$ cat config.mk
export PLATFORM = asap7
export DESIGN_NAME = dmx_1_2_32bits_stream
export DESIGN_NICKNAME = d
export VERILOG_FILES = /design/src/rtl/dmx_1_2_32bits_stream_pkg.sv /design/src/rtl/dmx_1_2_32bits_stream_fifo_sync_32bits.sv /design/src/rtl/dmx_1_2_32bits_stream.sv
export SDC_FILE = /design/constraint.sdc
export NUM_CORES = 1
export LEC_CHECK = 0
export BUFFER_PORTS_ARGS = -buffer_cell BUFx2_ASAP7_75t_R
export CAP_MARGIN = 5
export CORE_MARGIN = 1.5
export CORE_UTILIZATION = 58
export CORNER = TC
export CTS_BUF_LIST = BUFx8_ASAP7_75t_R
export CTS_CLUSTER_SIZE = 10
export DETAILED_ROUTE_END_ITERATION = 10
export HOLD_SLACK_MARGIN = 6.0
export PLACE_DENSITY = 0.83
export SKIP_LAST_GASP = 1
export SLEW_MARGIN = 40
export SYNTH_ARGS = -nofsm -noshare
export SYNTH_HDL_FRONTEND = slang
export SYNTH_HIERARCHICAL = 1
export SYNTH_MINIMUM_KEEP_SIZE = 0
export SYNTH_SLANG_ARGS = --single-unit
export TNS_END_PERCENT = 5
$ cat constraint.sdc
# times in ps, capacitances in fF
create_clock -name clk -period 360 [get_ports clk]
set_input_delay 108 -clock clk [delete_from_list [all_inputs] [get_ports clk]]
set_output_delay 108 -clock clk [all_outputs]
set_load 1 [all_outputs]
$ cat src/rtl/dmx_1_2_32bits_stream_pkg.sv
// Shared defaults and width helper for the 1:2 32-bit stream demultiplexer.
package dmx_1_2_32bits_stream_pkg;

  localparam int DATA_W_DEF = 32;
  localparam int DEPTH_DEF  = 2;

  // Number of bits needed to index `depth` entries (depth is a power of 2, >= 2).
  function automatic int ptr_w(input int depth);
    int w;
    w = 0;
    while ((1 << w) < depth) w++;
    return (w < 1) ? 1 : w;
  endfunction

endpackage

$ cat src/rtl/dmx_1_2_32bits_stream_fifo_sync_32bits.sv
// Single-clock FIFO with synchronous active-high reset that clears storage.
// The head entry is always driven from memory, so data written to an empty FIFO is not bypassed to the output.
module fifo_sync_32bits
  import dmx_1_2_32bits_stream_pkg::*;
#(
  parameter int DATA_W = DATA_W_DEF,
  parameter int DEPTH  = DEPTH_DEF,
  parameter int PTR_W  = ptr_w(DEPTH),
  parameter int CNT_W  = ptr_w(DEPTH) + 1
) (
  input  logic              clk,
  input  logic              rst,
  input  logic              push,
  input  logic [DATA_W-1:0] push_data,
  input  logic              pop,
  output logic [DATA_W-1:0] head_data,
  output logic              full,
  output logic              empty,
  output logic [CNT_W-1:0]  count
);

  logic [DATA_W-1:0] mem [DEPTH];
  logic [PTR_W-1:0]  wr_ptr;
  logic [PTR_W-1:0]  rd_ptr;
  logic              push_ok;
  logic              pop_ok;

  assign full      = (count == CNT_W'(DEPTH));
  assign empty     = (count == '0);
  assign push_ok   = push && !full;
  assign pop_ok    = pop && !empty;
  assign head_data = mem[rd_ptr];

  always_ff @(posedge clk) begin
    if (rst) begin
      wr_ptr <= '0;
      rd_ptr <= '0;
      count  <= '0;
      for (int i = 0; i < DEPTH; i++) mem[i] <= '0;
    end else begin
      if (push_ok) begin
        mem[wr_ptr] <= push_data;
        wr_ptr      <= wr_ptr + 1'b1;
      end
      if (pop_ok) rd_ptr <= rd_ptr + 1'b1;
      // Push and pop together leave the occupancy unchanged.
      case ({push_ok, pop_ok})
        2'b10:   count <= count + 1'b1;
        2'b01:   count <= count - 1'b1;
        default: count <= count;
      endcase
    end
  end

endmodule

$ cat src/rtl/dmx_1_2_32bits_stream.sv
// 1:2 demultiplexer for 32-bit streams: sl steers each input beat into one of two buffered channels.
// in_ready is built only from sl and registered FIFO state, never from the consumer ready inputs.
module dmx_1_2_32bits_stream
  import dmx_1_2_32bits_stream_pkg::*;
#(
  parameter int DATA_W = DATA_W_DEF,
  parameter int DEPTH  = DEPTH_DEF,
  parameter int CNT_W  = ptr_w(DEPTH) + 1
) (
  input  logic              clk,
  input  logic              rst,
  input  logic              sl,
  input  logic              in_valid,
  output logic              in_ready,
  input  logic [DATA_W-1:0] in_data,
  output logic              out0_valid,
  input  logic              out0_ready,
  output logic [DATA_W-1:0] out0_data,
  output logic [CNT_W-1:0]  out0_count,
  output logic              out1_valid,
  input  logic              out1_ready,
  output logic [DATA_W-1:0] out1_data,
  output logic [CNT_W-1:0]  out1_count
);

  logic full0, full1;
  logic empty0, empty1;
  logic push0, push1;
  logic xfer;

  assign in_ready   = !rst && (sl ? !full1 : !full0);
  assign xfer       = in_valid && in_ready;
  assign push0      = xfer && !sl;
  assign push1      = xfer && sl;
  assign out0_valid = !empty0;
  assign out1_valid = !empty1;

  fifo_sync_32bits #(
    .DATA_W (DATA_W),
    .DEPTH  (DEPTH),
    .CNT_W  (CNT_W)
  ) u_fifo0 (
    .clk       (clk),
    .rst       (rst),
    .push      (push0),
    .push_data (in_data),
    .pop       (out0_ready),
    .head_data (out0_data),
    .full      (full0),
    .empty     (empty0),
    .count     (out0_count)
  );

  fifo_sync_32bits #(
    .DATA_W (DATA_W),
    .DEPTH  (DEPTH),
    .CNT_W  (CNT_W)
  ) u_fifo1 (
    .clk       (clk),
    .rst       (rst),
    .push      (push1),
    .push_data (in_data),
    .pop       (out1_ready),
    .head_data (out1_data),
    .full      (full1),
    .empty     (empty1),
    .count     (out1_count)
  );

endmodule
# --- Yosys cells after proc, flatten, opt, wreduce, memory -nomap -nowiden ---
# Memories as Yosys holds them, arrays and structs flattened. A register that Yosys moved wholly into a read port is not among the register bits.
# Cells that the tools add are included.
classes:
  addsub: 8
  mul: 0
  div_mod_pow: 0
  magnitude_cmp: 0
  eq_ne: 6
  shifts: 0
  n_mux: 21
  bitwise: 0
  reduce_logical: 20
op_table:
  columns: ["operator", "n"]
  rows:
  - ["$mux W32", 2]
  - ["$reduce_or A32 Y1", 2]
  - ["$mux W1", 17]
  - ["$eq A2 B2 Y1 const B", 4]
  - ["$logic_and A1 B1 Y1", 8]
  - ["$pmux W2 S2", 2]
  - ["$logic_not A1 Y1", 6]
  - ["$add A1 B1 Y1 const B", 4]
  - ["$add A2 B1 Y2 const B", 2]
  - ["$eq A2 B1 Y1 const B", 2]
  - ["$logic_not A2 Y1", 2]
  - ["$reduce_bool A2 Y1", 2]
  - ["$sub A2 B1 Y2 const B", 2]
word_totals:
  ff_bits: 8
  latchBits: 0
  ramBits: 128
  romBits: 0
  output_inout_bits: 71
  memories: 2
mem_list:
  columns: ["memory", "words", "word_bits", "rd", "rd_clocked_by_memory_dff", "wr", "line", "text"]
  rows:
  - ["u_fifo0.mem", 2, 32, 1, 1, 2, "dmx_1_2_32bits_stream_fifo_sync_32bits.sv:22", "logic [DATA_W-1:0] mem [DEPTH];"]
  - ["u_fifo1.mem", 2, 32, 1, 1, 2, "dmx_1_2_32bits_stream_fifo_sync_32bits.sv:22", null]

# --- Depth between registers and ports, before layout ---
# Gate-level depths: netlist (run 1).
logic_depth:
  ltp_word: 12
  mapped_depth: 10
  mapped_depth_nobuf: 9

# --- By module ---
# The synthesis (run 1) kept the hierarchy.
by_module_without_submodules:
  columns: ["module", "n_inst", "cells_per_inst", "area_each_um2"]
  rows:
  - ["fifo_sync_32bits", 2, 316, 41.232]
  - ["dmx_1_2_32bits_stream", 1, 10, 0.700]

# --- Worst setup path before layout (run 1) ---
# OpenSTA, ideal clock, no wires.
synth_path:
  path_kind: "reg-to-reg"
  startpoint: "register u_fifo1.count[1]"
  endpoint: "memory u_fifo1/mem[1][0] in the netlist's numbering"
  setup_time_ps: 20.5
  arrival_ps: 292.2
  required_ps: 339.5
  slack_ps: 47.3
  stages_incl_launch_ff: 11
  period_less_slack_ps: 312.7
  cell_sequence: "DFFHQNx1 > INVx4 > NAND2x1 > INVx1 > INVx1 > AND4x2 > INVx1 > AO21x2 > NOR2x2 > BUFx2 > AO32x1"
synth_rtl:
  columns: ["element", "line", "text"]
  rows:
  - ["start, declared", "dmx_1_2_32bits_stream_fifo_sync_32bits.sv:19", "output logic [CNT_W-1:0] count"]
  - ["start signal, assigned", "dmx_1_2_32bits_stream_fifo_sync_32bits.sv:48", "2'b10: count <= count + 1'b1;"]
  - ["start signal, assigned", "dmx_1_2_32bits_stream_fifo_sync_32bits.sv:49", "2'b01: count <= count - 1'b1;"]
  - ["start signal, assigned", "dmx_1_2_32bits_stream_fifo_sync_32bits.sv:50", "default: count <= count;"]
  - ["end, declared", "dmx_1_2_32bits_stream_fifo_sync_32bits.sv:22", null]

==> impl_metrics.toml, run 1 <==
[routing]
dr.first_iter.drc_count = 243
num_vias = 6038
drt-pass1-iter-count = 4
routed_via_density = 7.20
route.detailed.drc = 0
wire_per_inst_um = 2.02
ant_nets = 0
wl_um = 1690

[die]
die-area_um2 = 224
die_w_um = 15.0
num_rows = 43
ios = 109
core_area_um2 = 139
start_util = 0.600
die_h_um = 15.0

[yosys]
yosysUniqueCellTypes = 20
yosysSeqAreaShare = 0.484
synth.top_cells.by_area = "DFFHQNx1 (48%), AO32x1 (18%), OA21x2 (8.8%)"
syn_nets = 680
synth_cells = 642
netlist.area_leader.share = 0.484
ys_warn_count = 34
syn_area_per_cell_um2 = 0.130
synth_area_um2 = 83.2
yosys.area.top_type = "DFFHQNx1"
ys_ff_latch = 138

[power]
leakage_uw = 0.0917
ir_worst_vdd_v = 0.00465
pwr-share-seq = 0.499
pwr-share-comb = 0.120
sw_frac_of_total = 0.236
clkPwrFrac = 0.381
internal_power_uw = 732
switchingPower_uw = 227
powerDensity_nw_per_um2 = 9980

[layout]
final_layout_size_suffix_gt1_frac = 0.348
layout_commonest_cell = "INVx1"
final_cell_mix = "INVx1 (146), DFFHQNx1 (136), AO32x1 (128), BUFx2 (108), OA21x2 (73)"
fin_nets = 778
area_growth_pct = 15.6
fillers = 743
n_antenna_cell = 0

[placement]
port_buffers = 108
globalplace.congestion = 0.526
dp_hpwl_um = 1180

[setup_path]
cp_max_fo = 64
critical_path_class = "register to output port"
startpoint_type = "register"
regToRegStartpoint = "u_fifo0/count[1]"
worstPathRequired_ps = 252
r2r_cells = 10
cp_top_family = "flip-flops"
timing.reg2reg.setup_slack_ps = 27
endpoint_kind = "output port"
path_cells = "BUFx10 -> NAND2x1 -> OA21x2 -> BUFx2"
crit_buf_inv = 2
r2r_end = "u_fifo0/mem[0][27]"
max_stage_delay_ps = 59
slowest_stage = "DFFHQNx2"
worstPathArrival_ps = 259

[timing]
rsz0062_at_grt = "true"
slew_headroom = 0.591
finalSetupViolCount = 15
final.setup.tns_ps = -64.8
setup_slack_ps = -6.57
fin_skew_ps = 3.49
slew_violations = 0
holdWs_ps = 63.7
min_period_ps = 367
final.period_utilization = 1.02
final_hold_viol_count = 0
fmaxAchievable_mhz = 2730
tightest_slew_ps = 131

[clocking]
cts_made_buffers = 17
clockBufferDepth = 2
root_buffer = "BUFx8"
cts_sinks = 138
path_clk_slew_ps = 15
htreeDepth = 4
cts_tree = "done"
hold_buffers = 0
clock_latency_ps = 61

[run_status]
violations = "negative setup slack"
status = "finished with violations"

[global_route]
overflow = 0
grt_usage = 0.0917
grt_max_degree = 65
grt_pass1_vias = 5658
grt_pass1_wl_um = 2710

[run]
max_cap_violations = 0

[hold_path]
min_delay_path_depth = 2
min_to = "u_fifo0/mem[1][22]"
holdCritPathClass = "register to register"
min_from = "u_fifo0/mem[1][22]"
[Yosys cell counts (all sizes together)]
cell and number:
AO21 2, NOR2 6, NAND2 71, OA21 72, OR2 2, OR3 4, BUF 50, XOR2 2
AOI21 2, AND4 2, OA211 7, INV 148, AND2 8, AO32 128, DFFHQN 138
[timing repair]
action                     in CTS  in global routing
setup endpoints to repair      22                 85
gates resized for setup         1                  3
setup buffers                   1                  2
gates cloned                    0                  1
[worst max-delay path by stage]
| stage | end | depth (start not counted) | startpoint |
|---|---|---|---|
| 6_report | out1_data[8] | 4 | register |
| 5_1_grt | out0_data[26] | 4 | register |
| 4_1_cts | out0_data[29] | 4 | register |
| 3_5_place_dp | u_fifo0/mem[1][30] | 7 | rst |
| 3_3_place_gp | u_fifo0/mem[1][27] | 7 | rst |
| 2_1_floorplan | u_fifo1/mem[1][0] | 10 | u_fifo1/count[1] |
[sequential cells by signal, indices dropped and copies added (netlist names), named ones only]
name            count
u_fifo0/count       2
u_fifo1/wr_ptr      1
u_fifo1/rd_ptr      1
u_fifo1/count       2
u_fifo0/wr_ptr      1
u_fifo0/mem        64
u_fifo0/rd_ptr      1
u_fifo1/mem        64
[power groups by stage]
stage          Combinational (µW)  Clock, µW  Sequential (µW)
2_1_floorplan                76.5          0              492
3_3_place_gp                  112          0              493
3_5_place_dp                  114          0              493
4_1_cts                       114        367              479
5_1_grt                       121        382              479
6_report                      115        365              479
[stage by stage]
step / util / power [µW] / worst slack (ps) / cells / instance area (µm²)
2_1_floorplan: - / 568 / 47.3 / 642 / 83.2
3_3_place_gp: 0.659 / 605 / 8.97 / 803 / 91.3
3_5_place_dp: 0.659 / 607 / 5.20 / 803 / 91.3
4_1_cts: 0.691 / 961 / -2.74 / 836 / 95.7
5_1_grt: 0.694 / 982 / -4.85 / 839 / 96.1
6_report: 0.694 / 959 / -6.57 / 839 / 96.1
[worst reg2reg max path: cells and delay by family (launching register included)]
| family | cells | stage delay [ps] |
|---|---|---|
| buf+inv | 5 | 87 |
| simple gates | 3 | 79 |
| flops | 1 | 74 |
| compound gates | 2 | 80 |
[cell type report]
class / count / area [µm²] / share of cell area
tap: 86 / 2.51 / 0.0261
clock buffer: 21 / 3.67 / 0.0382
sequential: 138 / 40.3 / 0.419
timing repair buffer: 128 / 10.1 / 0.105
clock inverter: 11 / 0.656 / 0.00683
multi-input combinational: 307 / 32.3 / 0.336
inverter: 148 / 6.62 / 0.0689
[logic make-up after synthesis]
kind of cell,Yosys count,share of synthesized area
xor+xnor,2,0.00386
buf+inv,198,0.129
simple gates,93,0.0999
compound gates,211,0.283
flops,138,0.484
[per-layer routing]
metal  track usage  wire, µm
M2           0.193       576
M3           0.191       864
M4          0.0254       175
M5          0.0370        77
M6               0         0
M7               0         0
No activity file was read; power rests on OpenSTA's default activity.
==> run 2: changes to the inputs <==
- CORE_MARGIN: 1.5 -> 1
==> impl_metrics.toml, run 2 (synthesized netlist as in run 1, its figures left out) <==
[setup_path]
endpoint_kind = "output port"
path_cells = "NAND2x1 -> INVx1 -> NAND2x1 -> OA211x2 -> BUFx2"
cp_max_fo = 6
critical_path_class = "register to output port"
regToRegStartpoint = "u_fifo0/count[1]"
worstPathArrival_ps = 250
crit_buf_inv = 2
r2r_cells = 9
timing.reg2reg.setup_slack_ps = 4
worstPathRequired_ps = 252
slowest_stage = "DFFHQNx1"
max_stage_delay_ps = 76
cp_top_family = "flip-flops"
r2r_end = "u_fifo0/mem[1][30]"
startpoint_type = "register"
cpMostUsedCell = "NAND2x1"

[die]
die_h_um = 14.0
ios = 109
core_area_um2 = 142
num_rows = 44
die_w_um = 14.0
die-area_um2 = 195
start_util = 0.587

[global_route]
grt_pass1_vias = 5780
grt_pass1_wl_um = 2610
grt_usage = 0.105
overflow = 0
grt_max_degree = 41

[run]
max_cap_violations = 0

[clocking]
clockBufferDepth = 2
cts_tree = "done"
htreeDepth = 4
root_buffer = "BUFx8"
hold_buffers = 0
cts_made_buffers = 17
clock_latency_ps = 61
path_clk_slew_ps = 15
cts_sinks = 138

[layout]
final_layout_size_suffix_gt1_frac = 0.339
fin_cells = 835
n_antenna_cell = 0
layout_commonest_cell = "INVx1"
utilization = 0.675
fillers = 706
stdcell_area_um2 = 95.7
area_growth_pct = 15.1
final_cell_mix = "INVx1 (149), DFFHQNx1 (136), AO32x1 (128), BUFx2 (108), OA21x2 (72)"
ff_latch_area_um2 = 40.3
fin_nets = 774
top_regs = "u_fifo0/mem x64, u_fifo1/mem x64"
multi_input_area_um2 = 32.2

[placement]
port_buffers = 108
place_inst = 804
dp_hpwl_um = 1140
place_area_um2 = 91.1
globalplace.congestion = 0.558

[timing]
tightest_slew_ps = 120
final.period_utilization = 0.994
slew_headroom = 0.626
fin_skew_ps = 3.24
finalSetupViolCount = 0
fmaxAchievable_mhz = 2800
final_hold_viol_count = 0
rsz0062_at_grt = "true"
final.setup.tns_ps = 0
min_period_ps = 358
slew_violations = 0

[hold_path]
min_delay_path_depth = 2
holdCritPathClass = "register to register"
min_from = "u_fifo0/mem[1][2]"
min_to = "u_fifo0/mem[1][2]"

[routing]
drt-pass1-iter-count = 4
routed_via_density = 7.24
wl_um = 1650
wire_per_inst_um = 1.97
num_vias = 6048
ant_nets = 0
route.detailed.drc = 0
dr.first_iter.drc_count = 167

[power]
leakage_uw = 0.0906
ir_worst_vdd_v = 0.00356
powerDensity_nw_per_um2 = 10100

[run_status]
status = "finished, final reports clean"
-- run 2: changes by cell type in the layout (fill, tap and decap cells not counted), sizes merged --
cell | previous run | this run
INV | 159 | 154
OA21 | 73 | 72
-- run 2: final cells by class --
class | instances | area share
Tap cell | 88 | 0.0268
Multi-Input combinational cell | 306 | 0.336
Clock inverter | 6 | 0.00289
Timing Repair Buffer | 125 | 0.101
Inverter | 148 | 0.0692
Clock buffer | 24 | 0.0439
Sequential cell | 138 | 0.421
-- run 2: routing by layer --
metal	part of all wire	wire (µm)	GRT usage	up-vias
M1	-	-	-	2407
M2	0.34	563	0.216	3122
M3	0.51	842	0.218	445
M4	0.11	184	0.0382	74
M5	0.033	55	0.0348	0
M6	0	0	0	0
M7	0	0	0	-
-- run 2: worst max path at each step --
stage                           startpoint                  to  depth (start not counted)
final                     u_fifo1/count[0]            in_ready                          5
after global routing      u_fifo1/count[0]            in_ready                          5
after CTS                         register       out1_data[17]                          4
after detailed placement               rst  u_fifo0/mem[1][30]                          7
after global placement                 rst  u_fifo0/mem[1][29]                          7
after floorplan           u_fifo1/count[1]   u_fifo1/mem[1][0]                         10
-- run 2: timing repair --
| action | 4_1_cts | 5_1_grt |
|---|---|---|
| gates resized for setup | 2 | 5 |
| setup buffers | 1 | 0 |
| setup endpoints to repair | 40 | 71 |
-- run 2: where the power goes --
part	switching, µW	total (µW)	internal (µW)
Clock	152	379	227
Sequential	8.21	480	472
Combinational	56.8	112	55.7
-- run 2: worst reg2reg max path, delay by kind of cell, from the launching register on --
family	cells	stage delay, ps
AO/OA/AOI/OAI	3	154
flip-flops	1	75
AND/OR/NAND/NOR	2	64
buffers and inverters	4	57
-- run 2: metrics by stage --
step | hold WS, ps | power (µW) | setup WS [ps]
2_1_floorplan | 62.5 | 568 | 47.3
3_3_place_gp | 63.2 | 604 | 9.05
3_5_place_dp | 63.7 | 606 | 3.89
4_1_cts | 63.8 | 974 | -3.72
5_1_grt | 65.5 | 993 | -7.29
6_report | 63.7 | 971 | 2.31
==> run 3: changes to the inputs <==
- CORE_UTILIZATION: 58 -> 40
- PLACE_DENSITY: 0.83 -> not set
==> impl_metrics.toml, run 3 (synthesized netlist as in run 1, its figures left out) <==
[setup_path]
critical_path_class = "register to output port"
regToRegStartpoint = "u_fifo0/count[1]"
worstPathArrival_ps = 249
startpoint_type = "register"
timing.reg2reg.setup_slack_ps = 3
slowest_stage = "DFFHQNx2"
max_stage_delay_ps = 67
r2r_cells = 9
cp_top_family = "flip-flops"
cp_max_fo = 52
endpoint_kind = "output port"
crit_buf_inv = 2
r2r_end = "u_fifo0/mem[1][1]"
worstPathRequired_ps = 252
path_cells = "BUFx16f -> NAND2x1 -> OA21x2 -> BUFx2"

[clocking]
htreeDepth = 4
path_clk_slew_ps = 16
root_buffer = "BUFx8"
clock_latency_ps = 62
cts_sinks = 138
cts_made_buffers = 17
cts_tree = "done"
clockBufferDepth = 2
hold_buffers = 0

[routing]
drt-pass1-iter-count = 4
num_vias = 5963
routed_via_density = 6.93
wl_um = 1770
wl_m3_um = 851
wire_per_inst_um = 2.05
ant_nets = 0
wl_m4_um = 147
route.detailed.drc = 0
dr.first_iter.drc_count = 190
m2_length_um = 698

[die]
die_w_um = 16.4
die_h_um = 16.4
die-area_um2 = 270
num_rows = 53
core_area_um2 = 206
ios = 109
start_util = 0.405

[run_status]
status = "finished, final reports clean"

[global_route]
grt_pass1_wl_um = 2710
m4_usage = 0.0278
grt_pass1_vias = 5439
use_m3 = 0.155
grt_max_degree = 53
overflow = 0
grtUsagem2 = 0.184
top_usage_layer = "M2"
grt_usage = 0.0799

[timing]
fmaxAchievable_mhz = 2800
slew_headroom = 0.631
min_period_ps = 357
final.period_utilization = 0.993
fin_skew_ps = 3.38
final.setup.tns_ps = 0
rsz0062_at_grt = "true"
slew_violations = 0
finalSetupViolCount = 0
final_hold_viol_count = 0
tightest_slew_ps = 118

[hold_path]
min_delay_path_depth = 2
holdCritPathClass = "register to register"
min_to = "u_fifo1/mem[1][28]"
min_from = "u_fifo1/mem[1][28]"

[power]
powerDensity_nw_per_um2 = 10200
ir_worst_vdd_v = 0.00321
leakage_uw = 0.0932

[placement]
dp_hpwl_um = 1230
place_inst = 827
globalplace.congestion = 0.524
port_buffers = 108

[layout]
fin_nets = 780
final_cell_mix = "INVx1 (144), DFFHQNx1 (135), AO32x1 (128), BUFx2 (108), OA21x2 (72)"
top_regs = "u_fifo0/mem x64, u_fifo1/mem x64"
area_growth_pct = 17.3
layout_commonest_cell = "INVx1"
final_layout_size_suffix_gt1_frac = 0.356
n_antenna_cell = 0
fin_cells = 861

[run]
max_cap_violations = 0
==> run 3: cell types whose count changed in the layout (fill, tap and decap cells not counted), sizes merged <==
| cell | previous run | this run |
|---|---|---|
| INV | 154 | 157 |
| BUF | 149 | 154 |
==> run 3: power by group <==
group          switching [µW]  internal [µW]  total (µW)
Sequential               7.37            471         478
Clock                     173            226         399
Combinational            58.7           57.6         116
==> run 3: per-layer routing <==
| layer | part of all wire | vias to the layer above |
|---|---|---|
| M6 | 0 | 0 |
| M1 | - | 2421 |
| M7 | 0 | - |
| M3 | 0.48 | 296 |
| M5 | 0.040 | 0 |
| M2 | 0.39 | 3166 |
| M4 | 0.083 | 80 |
==> run 3: per-stage QoR <==
stage	area [µm²]	setup WS, ps	hold slack (ps)	power (µW)	utilization
2_1_floorplan	83.2	47.3	62.5	568	-
3_3_place_gp	92.2	7.06	63.2	608	0.449
3_5_place_dp	92.2	5.38	63.7	609	0.449
4_1_cts	97.1	0.331	63.8	999	0.472
5_1_grt	97.5	-6.83	64.7	1020	0.474
6_report	97.5	2.51	63.5	993	0.474
==> run 3: repair_timing <==
action,CTS,global route
setup buffers,1,1
endpoints found under the setup margin,1,54
resized for setup,1,10
==> run 3: cell type report <==
class | count | area, µm²
Clock buffer | 23 | 4.02
Clock inverter | 9 | 0.744
Fill cell | 1126 | 108
Inverter | 148 | 6.62
Multi-Input combinational cell | 306 | 32.3
Sequential cell | 138 | 40.3
Tap cell | 106 | 3.09
Timing Repair Buffer | 131 | 10.5
==> run 3: how the worst max path moves through the flow <==
stage / slack [ps] / cells past startpoint / to / start
global placement: 7 / 7 / u_fifo0/mem[1][18] / rst
detailed placement: 5 / 7 / u_fifo0/mem[1][24] / rst
finish: 3 / 4 / out1_data[26] / register
global route: -7 / 9 / u_fifo0/mem[1][11] / u_fifo0/count[1]
floorplan: 47 / 10 / u_fifo1/mem[1][0] / u_fifo1/count[1]
CTS: 0.3 / 4 / out0_data[8] / register
==> run 3: tightest hold or removal path, delay by kind of cell (launching register included) <==
| family | cells | cell delay (ps) |
|---|---|---|
| flip-flops | 1 | 48 |
| AO/OA/AOI/OAI | 1 | 19 |
| buffers and inverters | 1 | 9 |
